==> src/rtl/alu_mismatch_monitor.sv <==
// Dual-ALU compare-stage monitor: counts samples and mismatches, captures the first syndrome,
// and trips a registered fault. Define ALU_MISMATCH_MON_CONSEC_EN to trip on consecutive mismatches.
module alu_mismatch_monitor #(
  parameter int CNT_W  = 8,
  parameter int THRESH = 4
) (
  input  logic             wb_clk_i,
  input  logic             wb_rst_n,
  input  logic             en,
  input  logic             clr,
  input  logic             chk_valid,
  input  logic [3:0]       x,
  input  logic             y,
  output logic [CNT_W-1:0] sample_cnt,
  output logic [CNT_W-1:0] err_cnt,
  output logic             sticky_err,
  output logic [4:0]       first_syn,
  output logic             fault,
  output logic [1:0]       state
);

  typedef enum logic [1:0] {
    IDLE  = 2'b00,
    RUN   = 2'b01,
    FAULT = 2'b10
  } state_t;

  localparam logic [CNT_W-1:0] CNT_MAX  = '1;
  localparam logic [CNT_W-1:0] THRESH_C = CNT_W'(THRESH);

  state_t           state_q, state_d;
  logic [CNT_W-1:0] sample_cnt_d, err_cnt_d, trip_d;
  logic             sticky_d;
  logic [4:0]       syn_d;
  logic             mismatch, accept;

  // Handshake: chk_valid qualifies x/y for one cycle and there is no ready; every valid
  // sample seen in RUN with en=1 and clr=0 is consumed that cycle, anything else is dropped.
  assign mismatch = (|x) | y;
  assign accept   = chk_valid & (state_q == RUN) & en & ~clr;

`ifdef ALU_MISMATCH_MON_CONSEC_EN
  logic [CNT_W-1:0] run_cnt_q, run_cnt_d;

  always_comb begin
    run_cnt_d = run_cnt_q;
    if (clr) begin
      run_cnt_d = '0;
    end else if (accept) begin
      if (!mismatch)                run_cnt_d = '0;
      else if (run_cnt_q != CNT_MAX) run_cnt_d = run_cnt_q + 1'b1;
    end
  end

  always_ff @(posedge wb_clk_i or negedge wb_rst_n) begin
    if (!wb_rst_n) run_cnt_q <= '0;
    else           run_cnt_q <= run_cnt_d;
  end

  assign trip_d = run_cnt_d;
`else
  assign trip_d = err_cnt_d;
`endif

  always_comb begin
    sample_cnt_d = sample_cnt;
    err_cnt_d    = err_cnt;
    sticky_d     = sticky_err;
    syn_d        = first_syn;
    if (clr) begin
      sample_cnt_d = '0;
      err_cnt_d    = '0;
      sticky_d     = 1'b0;
      syn_d        = '0;
    end else if (accept) begin
      if (sample_cnt != CNT_MAX) sample_cnt_d = sample_cnt + 1'b1;
      if (mismatch) begin
        if (err_cnt != CNT_MAX) err_cnt_d = err_cnt + 1'b1;
        sticky_d = 1'b1;
        if (!sticky_err) syn_d = {y, x};
      end
    end
  end

  always_comb begin
    state_d = state_q;
    case (state_q)
      IDLE: if (en && !clr) state_d = RUN;
      RUN: begin
        if (clr)           state_d = en ? RUN : IDLE;
        else if (!en)      state_d = IDLE;
        else if (accept && mismatch && (trip_d >= THRESH_C)) state_d = FAULT;
      end
      FAULT: if (clr) state_d = IDLE;
      default: state_d = IDLE;
    endcase
  end

  always_ff @(posedge wb_clk_i or negedge wb_rst_n) begin
    if (!wb_rst_n) begin
      state_q    <= IDLE;
      sample_cnt <= '0;
      err_cnt    <= '0;
      sticky_err <= 1'b0;
      first_syn  <= '0;
      fault      <= 1'b0;
    end else begin
      state_q    <= state_d;
      sample_cnt <= sample_cnt_d;
      err_cnt    <= err_cnt_d;
      sticky_err <= sticky_d;
      first_syn  <= syn_d;
      fault      <= (state_d == FAULT);
    end
  end

  assign state = state_q;

endmodule

==> config.mk <==
export PLATFORM = asap7
export DESIGN_NAME = alu_mismatch_monitor
export DESIGN_NICKNAME = d
export VERILOG_FILES = /design/src/rtl/alu_mismatch_monitor.sv
export SDC_FILE = /design/constraint.sdc
export NUM_CORES = 1
export LEC_CHECK = 0
export ABC_AREA = 1
export BUFFER_PORTS_ARGS = -buffer_cell BUFx2_ASAP7_75t_R
export CAP_MARGIN = 10
export CORE_MARGIN = 1.2
export CORE_UTILIZATION = 55
export CORNER = TC
export DETAILED_ROUTE_END_ITERATION = 12
export PLACE_DENSITY = 0.85
export SYNTH_ARGS = -nofsm -noshare
export SYNTH_HDL_FRONTEND = slang
export SYNTH_SLANG_ARGS = --single-unit
==> constraint.sdc <==
# times in ps, capacitances in fF
create_clock -name wb_clk_i -period 360 [get_ports wb_clk_i]
set_clock_uncertainty 5 [all_clocks]
set_input_delay 0 -clock wb_clk_i [delete_from_list [all_inputs] [get_ports wb_clk_i]]
set_output_delay 0 -clock wb_clk_i [all_outputs]
set_load 2 [all_outputs]
==> run_results.csv, run 1 <==
group,metric,value,unit
layout,layout-drive-gt1-share,45.1,%
placed_design,dp_hpwl,329,um
sta,period_share,90.9,%
worst_setup_path,critical_path_class,"reg -> reg",
sta,clock.fmax,3.05,GHz
route,num_vias,1579,
sta,slew_viol_final,0,
global_routing,grt.busiest_layer,"M3",
global_routing,grtUsageTotal,7.25,%
layout,fillerInstances,194,
worst_hold_path,hp-class,"in -> reg",
sta,worst_pin_slew,103,ps
global_routing,globalRoutem3Util,15.6,%
route,via_per_inst,5.66,
worst_setup_path,start_kind,"flop",
die,initial_core_util,58.9,%
layout,fin_nets,246,
layout,multi_input_area,10.6,um2
die,dieArea,75.9,um2
power_and_ir_drop,leakage,21.2,nW
power_and_ir_drop,power.density,3670,nW/um2
route,antenna_left,0,
route,post_drt_wl_per_cell,1.51,um
global_routing,grt_overflow,0,
sta,relSlewSlack,67.8,%
clock_network,cts.sinks,24,
clock_network,clkTransAtPathRegs,44,ps
worst_setup_path,ff2ff_setup_slack,33,ps
worst_setup_path,critPathSlowestCell,"DFFASRHQNx1",
sta,rsz0062_at_grt,"no",
worst_setup_path,critical_path.cell_chain,"INVx4 > NOR2x2 > NAND3x2 > NOR2x2 > NAND3x1 > INVx2 > AOI21x1 > NOR2x1 > NOR2x2 > AOI21x1 > OAI21x1 > BUFx2",
die,coreArea,37.2,um2
global_routing,m4_usage,2.61,%
die,ios,35,
layout,area_delta_synth_final,29.2,%
yosys,avgSynthCellArea,0.144,um2
clock_network,h-tree-depth,1,
power_and_ir_drop,ir_worst_vdd,0.00163,V
yosys,yosys.cell_types.count,29,
die,rows,22,
sta,tns,0,ps
worst_setup_path,worstPathRequired,396,ps
sta,hold_viol_final,0,
worst_setup_path,r2r_cells,12,
worst_setup_path,crit_top_cell,"NOR2x2",
yosys,syn-cell-area,21.9,um2
route,drt_iter0_drc,27,
run,maxCapViolCount,0,
placed_design,gp_congestion,0.501,
sta,min_period,327,ps
worst_setup_path,critPathMaxStageDelay,80,ps
route,dr.pass1.iters,2,
layout,regArea,9.10,um2
yosys,synthesis.instances,152,
worst_hold_path,min-delay-start,"chk_valid",
global_routing,grt_max_degree,25,
placed_design,port_buffers,34,
layout,final_util,76.1,%
outcome,status,"completed",
worst_setup_path,worstPathArrival,363,ps
global_routing,grt_pass1_wl,727,um
worst_setup_path,r2r-end,"state[0]",
worst_hold_path,hold_depth,4,
clock_network,ctsLongestPathBuffers,2,
clock_network,cts_resized,0,
clock_network,clkLatencyLatePin,51,ps
yosys,synth-seq-cells,24,
clock_network,numCtsBuffers,3,
die,die_x,8.71,um
worst_setup_path,path_max_fanout,11,
clock_network,tritoncts,"built",
worst_setup_path,cp-end-kind,"flop",
global_routing,grt_pass1_vias,1600,
die,die_y,8.71,um
route,routed_wl,421,um
clock_network,root_buffer,"BUFx2",
yosys,synth_seq_area_share,41.5,%
sta,setup_viol,0,
layout,antenna_cells,0,
worst_hold_path,holdPathEnd,"sample_cnt[5]",
route,drc_errors,0,
global_routing,grt.m2_usage,15.2,%
worst_setup_path,r2r_start,"fault",
yosys,yosys_warnings,1,
==> stage by stage <==
stage | cells | setup WS, ps | cell area [um2] | hold slack (ps) | power, mW
after floorplan | 175 | 66.5 | 22.9 | -26.2 | 0.0604
after global placement | 249 | 51.6 | 26.1 | 15.4 | 0.0656
after detailed placement | 249 | 45.9 | 26.1 | 15.0 | 0.0660
after CTS | 278 | 32.3 | 28.3 | 0.714 | 0.104
after global routing | 279 | 18.9 | 28.3 | 4.27 | 0.108
final | 279 | 32.6 | 28.3 | 2.30 | 0.104
==> placed cells by master (no fill, tap or decap), drive strengths merged <==
| cell | instances |
|---|---|
| OA211 | 3 |
| NAND2 | 14 |
| AO31 | 1 |
| AND3 | 5 |
| OAI21 | 5 |
| NOR2 | 18 |
| OR3 | 1 |
| INV | 34 |
| TIEHI | 24 |
| AOI221 | 1 |
| OA21 | 4 |
| AO32 | 5 |
| AOI21 | 8 |
| DFFASRHQN | 24 |
| OR4 | 1 |
| AND2 | 7 |
| AND4 | 1 |
| AO21 | 6 |
| BUF | 63 |
| NAND3 | 8 |
| NOR3 | 2 |
==> synth_stat cells <==
master	number	area [um2]
AND2x2	7	0.612
AND3x1	5	0.437
AND4x2	1	0.117
AO21x1	6	0.525
AO31x2	1	0.233
AO32x1	5	0.583
AOI21x1	8	0.933
AOI221x1	1	0.204
BUFx12f	1	0.262
BUFx2	2	0.146
BUFx6f	1	0.146
DFFASRHQNx1	24	9.10
INVx1	24	1.05
INVx2	6	0.350
INVx3	2	0.146
INVx4	1	0.0875
NAND2x1	10	0.875
NAND2x2	4	0.583
NAND3x1	7	1.12
NAND3x2	1	0.292
NOR2x1	7	0.612
NOR2x2	11	1.60
NOR3x1	2	0.321
OA211x2	3	0.350
OA21x2	4	0.408
OAI21x1	5	0.583
OR3x1	1	0.0875
OR4x2	1	0.117
TIEHIx1	1	0.0437
==> cell families after synthesis <==
| kind of cell | synth area share (%) |
|---|---|
| other cells | 0.199 |
| simple gates | 30.9 |
| compound gates | 17.4 |
| flops | 41.5 |
| buf+inv | 9.97 |
==> worst max-delay path, delay by kind of cell, from the launching register on <==
kind | cells | cell delay (ps)
buffers and inverters | 3 | 48
AOI/OAI and AO/OA | 3 | 40
DFF | 1 | 80
and+or+nand+nor | 6 | 140
==> final cells by class <==
type | count | area share, %
clock buffer | 3 | 0.772
clock inverter | 1 | 0.257
inverter | 33 | 5.76
multi-input combinational | 90 | 37.4
sequential | 24 | 32.1
tap | 44 | 4.53
tie | 24 | 3.71
timing repair buffer | 60 | 15.4
==> where the power goes <==
group	total (mW)	internal [mW]	switching (mW)
registers	0.0459	0.0450	0.000942
clock network	0.0350	0.00988	0.0251
logic	0.0231	0.00894	0.0141
==> how the worst max path moves through the flow <==
stage	end	depth (start not counted)	from
2_1_floorplan	fault	11	fault
6_report	state[0]	12	fault
3_3_place_gp	fault	10	fault
4_1_cts	state[0]	12	fault
3_5_place_dp	fault	10	fault
5_1_grt	state[0]	12	fault
==> timing repair <==
item	4_1_cts	5_1_grt
setup buffers	0	0
hold endpoints to repair	37	1
hold buffers	25	1
==> sequential cells by signal (all words and copies together), names as in the netlist <==
name / count
sticky_err: 1
sample_cnt: 8
first_syn: 5
state: 1
err_cnt: 8
fault: 1
==> metal layers <==
layer,vias to the layer above,wire length (um)
M7,-,0
M6,0,0
M5,0,11
M4,16,35
M3,73,218
M2,863,156
M1,627,-
Power figures use the tool's default switching activity.
==> inputs of run 2 (changes only) <==
--- a/config.mk
+++ b/config.mk
@@ -9,10 +9,10 @@
 export BUFFER_PORTS_ARGS = -buffer_cell BUFx2_ASAP7_75t_R
 export CAP_MARGIN = 10
 export CORE_MARGIN = 1.2
-export CORE_UTILIZATION = 55
+export CORE_UTILIZATION = 50
 export CORNER = TC
 export DETAILED_ROUTE_END_ITERATION = 12
-export PLACE_DENSITY = 0.85
+export PLACE_DENSITY = 0.78
 export SYNTH_ARGS = -nofsm -noshare
 export SYNTH_HDL_FRONTEND = slang
 export SYNTH_SLANG_ARGS = --single-unit
==> constraint.sdc (replaced) <==
# times in ps, capacitances in fF
create_clock -name wb_clk_i -period 289 [get_ports wb_clk_i]
set_clock_uncertainty 5 [all_clocks]
set_input_delay 0 -clock wb_clk_i [delete_from_list [all_inputs] [get_ports wb_clk_i]]
set_output_delay 0 -clock wb_clk_i [all_outputs]
set_load 2 [all_outputs]
==> run 2 against run 1 <==
Against the previous run: the run now ends with negative setup slack unresolved; non-clock buffer count is 18 higher; sequential share of layout area is 2.2 points lower; combinational power is 31% higher; via count is 11% higher; hold slack worse by 1.9 ps; core utilization is 1.2 points lower; worst setup slack worse by 36 ps; die area is 7.2% higher; critical path depth is 1 lower; register-to-register slack worse by 36 ps; sequential power is 25% higher; critical path type unchanged; largest cell class unchanged; highest routed layer unchanged.
==> run_results.csv, run 2 (same netlist as run 1, synthesis figures left out) <==
group,metric,value,unit
global_routing,grt_pass1_vias,1674,
die,coreArea,40.6,um2
clock_network,clkTransAtPathRegs,43,ps
worst_hold_path,min-delay-start,"en",
worst_hold_path,hold_depth,5,
layout,final_common_cell,"BUFx2",
layout,fin_nets,265,
die,initial_core_util,54.0,%
sta,setup_viol,1,
sta,slew_viol_final,0,
route,num_vias,1748,
clock_network,root_buffer,"BUFx2",
layout,layout-drive-gt1-share,49.2,%
power_and_ir_drop,power.internal,0.0906,mW
layout,reg_top3,"err_cnt x8, sample_cnt x8, first_syn x5",
clock_network,h-tree-depth,1,
die,die_x,9.02,um
power_and_ir_drop,power_switching,0.0492,mW
route,antenna_left,0,
layout,area_delta_synth_final,38.6,%
placed_design,port_buffers,34,
placed_design,dp_slack,-6.92,ps
worst_setup_path,ff2ff_setup_slack,-3,ps
die,rows,23,
worst_setup_path,critical_path_class,"reg -> reg",
route,dr.pass1.iters,4,
power_and_ir_drop,power_frac_comb,21.7,%
sta,relSlewSlack,67.0,%
power_and_ir_drop,clock_power_share,37.4,%
power_and_ir_drop,leakage,25.3,nW
worst_hold_path,holdPathEnd,"state[0]",
worst_setup_path,start_kind,"flop",
route,post_drt_wl_per_cell,1.53,um
worst_setup_path,r2r_cells,11,
worst_setup_path,r2r_start,"fault",
power_and_ir_drop,p_seq_share,40.9,%
sta,hold_viol_final,0,
clock_network,ctsLongestPathBuffers,2,
layout,antenna_cells,0,
power_and_ir_drop,ir_worst_vdd,0.00251,V
sta,clock.fmax,3.43,GHz
outcome,status,"finished, violations left",
die,ios,35,
layout,final_util,74.9,%
global_routing,grt_pass1_wl,768,um
clock_network,clkLatencyLatePin,50,ps
outcome,violations,"negative setup slack",
worst_setup_path,r2r-end,"fault",
worst_hold_path,hp-class,"in -> reg",
sta,period_share,101,%
route,via_per_inst,5.83,
global_routing,grt_overflow,0,
placed_design,dp_hpwl,341,um
sta,min_period,292,ps
power_and_ir_drop,swShare,35.2,%
die,dieArea,81.4,um2
placed_design,gp_congestion,0.531,
die,die_y,9.02,um
worst_setup_path,worstPathArrival,325,ps
global_routing,grt_max_degree,25,
worst_setup_path,path_max_fanout,3,
route,drc_errors,0,
clock_network,numCtsBuffers,3,
route,routed_wl,458,um
route,drt_iter0_drc,14,
sta,worst_pin_slew,106,ps
worst_setup_path,cp-end-kind,"flop",
clock_network,cts.sinks,24,
clock_network,tritoncts,"built",
sta,setup_ws,-2.87,ps
worst_setup_path,worstPathRequired,322,ps
global_routing,grtUsageTotal,7.48,%
layout,layout_common_cells,"61 x BUFx2, 24 x INVx1, 24 x DFFASRHQNx1, 24 x TIEHIx1, 19 x BUFx3",
sta,rsz0062_at_grt,"yes",
power_and_ir_drop,power.density,4600,nW/um2
run,maxCapViolCount,0,
## run 2: cell count changes in the layout (fill, tap and decap cells not counted)
cell	delta
AOI21x1	+1
BUFx2	-2
BUFx3	+19
BUFx6f	+1
BUFx8	+1
INVx3	-1
NAND3x1	-1
NAND3x2	+1
## run 2: cell type report
| type | instances | area, um2 |
|---|---|---|
| fillers | 203 | 10.2 |
| well taps | 46 | 1.34 |
| clock buffers | 4 | 0.394 |
| inverters | 33 | 1.63 |
| repair buffers | 78 | 6.04 |
| tie cells | 24 | 1.05 |
| multi-input cells | 91 | 10.8 |
| flip-flops and latches | 24 | 9.10 |
## run 2: how the worst max path moves through the flow
stage | startpoint | endpoint | slack [ps] | depth (start not counted)
2_1_floorplan | fault | fault | -5 | 11
3_3_place_gp | fault | fault | -2 | 10
3_5_place_dp | sample_cnt[0] | sample_cnt[4] | -7 | 9
4_1_cts | fault | fault | -3 | 10
5_1_grt | fault | fault | -16 | 10
6_report | fault | fault | -3 | 11
## run 2: stage by stage
step | std cells | setup TNS [ps] | instance area, um2 | hold slack [ps] | total power, mW
after floorplan | 175 | -4.85 | 22.9 | -26.2 | 0.0752
after detailed placement | 266 | -19.5 | 27.6 | 15.6 | 0.0834
final | 300 | -2.87 | 30.4 | 0.416 | 0.140
after global routing | 300 | -31.2 | 30.4 | 0.285 | 0.145
after global placement | 266 | -2.23 | 27.6 | 15.4 | 0.0829
after CTS | 299 | -4.71 | 30.3 | 0.484 | 0.140
## run 2: timing repair
action,4_1_cts,5_1_grt
hold buffers,24,0
gates resized for setup,1,0
endpoints found under the hold margin,35,0
cloned,1,0
endpoints found under the setup margin,7,3
setup buffers,4,1
pin swaps,8,1
## run 2: critical path: stages (launching register included)
cell,delay (ps)
DFFASRHQNx1,80
INVx4,15
NOR2x2,18
INVx3,13
NOR2x2,15
NAND2x2,18
NOR2x2,17
AO21x1,25
AOI21x1,21
NOR2x2,16
AND2x2,23
OAI21x1,11
## run 2: power by group through the flow
stage | logic [mW] | registers (mW) | clock network, mW
5_1_grt | 0.0321 | 0.0573 | 0.0556
3_5_place_dp | 0.0240 | 0.0594 | 0
3_3_place_gp | 0.0235 | 0.0594 | 0
2_1_floorplan | 0.0160 | 0.0593 | 0
4_1_cts | 0.0294 | 0.0572 | 0.0531
6_report | 0.0303 | 0.0572 | 0.0522
## run 2: per-layer routing
layer | vias to the layer above | part of all wire [%] | global-route usage [%] | wire length (um)
M7 | - | 0 | 0 | 0
M6 | 0 | 0 | 0 | 0
M5 | 0 | 2.6 | 1.99 | 12
M4 | 17 | 10 | 2.43 | 48
M3 | 121 | 52 | 16.6 | 236
M2 | 944 | 35 | 15.2 | 160
M1 | 666 | - | - | -
==> inputs of run 3 (changes only) <==
--- a/config.mk
+++ b/config.mk
@@ -9,10 +9,10 @@
 export BUFFER_PORTS_ARGS = -buffer_cell BUFx2_ASAP7_75t_R
 export CAP_MARGIN = 10
 export CORE_MARGIN = 1.2
-export CORE_UTILIZATION = 50
+export CORE_UTILIZATION = 55
 export CORNER = TC
 export DETAILED_ROUTE_END_ITERATION = 12
-export PLACE_DENSITY = 0.78
+export PLACE_DENSITY = 0.81
 export SYNTH_ARGS = -nofsm -noshare
 export SYNTH_HDL_FRONTEND = slang
 export SYNTH_SLANG_ARGS = --single-unit
==> constraint.sdc (replaced) <==
# times in ps, capacitances in fF
create_clock -name wb_clk_i -period 285 [get_ports wb_clk_i]
set_clock_uncertainty 5 [all_clocks]
set_input_delay 0 -clock wb_clk_i [delete_from_list [all_inputs] [get_ports wb_clk_i]]
set_output_delay 0 -clock wb_clk_i [all_outputs]
set_load 2 [all_outputs]
==> run 3 against run 2 <==
Against the previous run: the flow still finishes with violations (negative setup slack); clock power increased by 3%; sequential share of layout area decreased by 0.59 points; power increased by 2.2%; die area decreased by 6.7%; core utilization increased by 8.4 points; clock-buffer cell count unchanged; highest routed layer unchanged; flip-flop and latch count unchanged; routed wire length increased by 0.22%; largest cell class unchanged.
==> run_results.csv, run 3 (same netlist as run 1, synthesis figures left out) <==
group,metric,value,unit
outcome,status,"finished, violations left",
outcome,violations,"negative setup slack",
die,die_y,8.71,um
die,initial_core_util,58.9,%
sta,hold_viol_final,0,
worst_setup_path,cp_num_cells,11,
worst_setup_path,critPathMaxStageDelay,75,ps
power_and_ir_drop,power.internal,0.0922,mW
die,dieArea,75.9,um2
route,routed_wl,459,um
route,drt_iter0_drc,35,
worst_setup_path,r2r_start,"err_cnt[0]",
sta,worst_pin_slew,103,ps
layout,layout_common_cells,"61 x BUFx2, 25 x BUFx3, 24 x DFFASRHQNx1, 24 x TIEHIx1, 23 x INVx1",
layout,layout-drive-gt1-share,51.5,%
die,coreArea,37.2,um2
clock_network,clkLatencyLatePin,51,ps
worst_setup_path,cpLargestDelayFamily,"compound AO/OA/AOI/OAI gates",
worst_setup_path,critical_path.cell_chain,"NOR2x1 > NAND2x2 > NOR2x2 > BUFx3 > AOI21x1 > AO21x1 > AOI21x1 > NOR2x2 > BUFx3 > AOI21x1 > OAI21x1",
worst_setup_path,cp-end-kind,"flop",
die,ios,35,
worst_setup_path,critPathCapture,"state[0]",
worst_setup_path,worstPathRequired,315,ps
route,via_per_inst,5.69,
worst_setup_path,critPathSlowestCell,"DFFASRHQNx1",
clock_network,h-tree-depth,1,
placed_design,port_buffers,34,
worst_setup_path,r2r-end,"state[0]",
sta,slew_viol_final,0,
route,dr.pass1.iters,2,
sta,relSlewSlack,67.8,%
global_routing,grt_pass1_wl,784,um
worst_setup_path,startpoint,"err_cnt[0]",
sta,setup_viol,2,
power_and_ir_drop,power.density,4600,nW/um2
power_and_ir_drop,clock_power_share,37.5,%
route,num_vias,1730,
power_and_ir_drop,p_seq_share,40.6,%
run,maxCapViolCount,0,
worst_setup_path,r2r_cells,11,
route,drt-m2-wl,156,um
clock_network,root_buffer,"BUFx2",
worst_setup_path,ff2ff_setup_slack,-7,ps
clock_network,numCtsBuffers,3,
layout,final_common_cell,"BUFx2",
worst_setup_path,crit_top_cell,"AOI21x1",
sta,hold_ws,1.60,ps
sta,min_period,292,ps
placed_design,gp_congestion,0.520,
worst_hold_path,hp-class,"in -> reg",
power_and_ir_drop,leakage,26.8,nW
sta,rsz0062_at_grt,"yes",
sta,clock.fmax,3.42,GHz
power_and_ir_drop,power_switching,0.0506,mW
global_routing,grt_pass1_vias,1751,
clock_network,clkTransAtPathRegs,41,ps
clock_network,ctsLongestPathBuffers,2,
worst_hold_path,min-delay-start,"x[3]",
route,drc_errors,0,
power_and_ir_drop,total_power,0.143,mW
die,die_x,8.71,um
layout,reg_top3,"err_cnt x8, sample_cnt x8, first_syn x5",
layout,area_delta_synth_final,41.4,%
placed_design,dp_slack,-10.1,ps
layout,fin_nets,271,
route,antenna_left,0,
route,post_drt_wl_per_cell,1.51,um
global_routing,grt_max_degree,25,
layout,fillerInstances,162,
power_and_ir_drop,swShare,35.4,%
route,m3_length,245,um
power_and_ir_drop,ir_worst_vdd,0.00222,V
worst_setup_path,worstPathArrival,322,ps
global_routing,grt_overflow,0,
worst_setup_path,path_max_fanout,2,
placed_design,dp_hpwl,346,um
global_routing,grtUsageTotal,7.90,%
route,wl_m4,42,um
route,highest_layer,"M5",
power_and_ir_drop,power_frac_comb,21.8,%
clock_network,cts.sinks,24,
layout,antenna_cells,0,
sta,setup_ws,-7.12,ps
worst_setup_path,critical_path_class,"reg -> reg",
die,rows,22,
clock_network,tritoncts,"built",
worst_setup_path,start_kind,"flop",
worst_setup_path,cp_num_buf_inv,2,
sta,tns,-13.0,ps
sta,period_share,102,%
## run 3: cell count changes in the layout (fill, tap and decap cells not counted), sizes merged
cell,before,now
BUF,82,88
## run 3: metal layers
metal / track usage [%] / up-vias
M2: 15.6 / 935
M1: - / 678
M5: 2.71 / 0
M6: 0 / 0
M4: 2.61 / 18
M3: 17.3 / 99
M7: 0 / -
## run 3: worst min path at each step
stage                     to  cells past startpoint
5_1_grt         first_syn[3]                      4
3_5_place_dp   sample_cnt[4]                      1
3_3_place_gp   sample_cnt[4]                      1
2_1_floorplan     err_cnt[0]                      0
6_report        first_syn[3]                      4
4_1_cts         first_syn[3]                      4
## run 3: layout make-up
type                       instances  area [um2]  area share, %
clock buffer                       4       0.394           1.27
inverter                          33        1.65           5.31
multi-input combinational         91        11.0           35.4
sequential                        24        9.10           29.3
tap                               44        1.28           4.14
tie                               24        1.05           3.39
timing repair buffer              84        6.56           21.2
## run 3: per-stage QoR
step | util [%] | cells | area (um2)
4_1_cts | 82.3 | 301 | 30.6
5_1_grt | 83.3 | 304 | 31.0
3_5_place_dp | 74.8 | 268 | 27.8
2_1_floorplan | - | 175 | 22.9
3_3_place_gp | 74.8 | 268 | 27.8
6_report | 83.3 | 304 | 31.0
## run 3: tightest hold or removal path, cell delays in order
cell and delay (ps):
BUFx2 15, BUFx2 21, BUFx2 20, AO32x1 23
## run 3: repair_timing
| item | CTS | global route |
|---|---|---|
| gates resized for setup | 3 | 2 |
| gates cloned | 1 | 0 |
| hold endpoints to repair | 37 | 0 |
| setup buffers | 4 | 3 |
| pin swaps | 6 | 6 |
| setup endpoints to repair | 8 | 7 |
| hold buffers | 24 | 0 |
## run 3: power by group through the flow
stage,sequential [mW],clock [mW],combinational [mW]
CTS,0.0580,0.0536,0.0309
finish,0.0580,0.0536,0.0312
global placement,0.0602,0,0.0246
floorplan,0.0601,0,0.0162
global route,0.0581,0.0558,0.0330
detailed placement,0.0603,0,0.0251
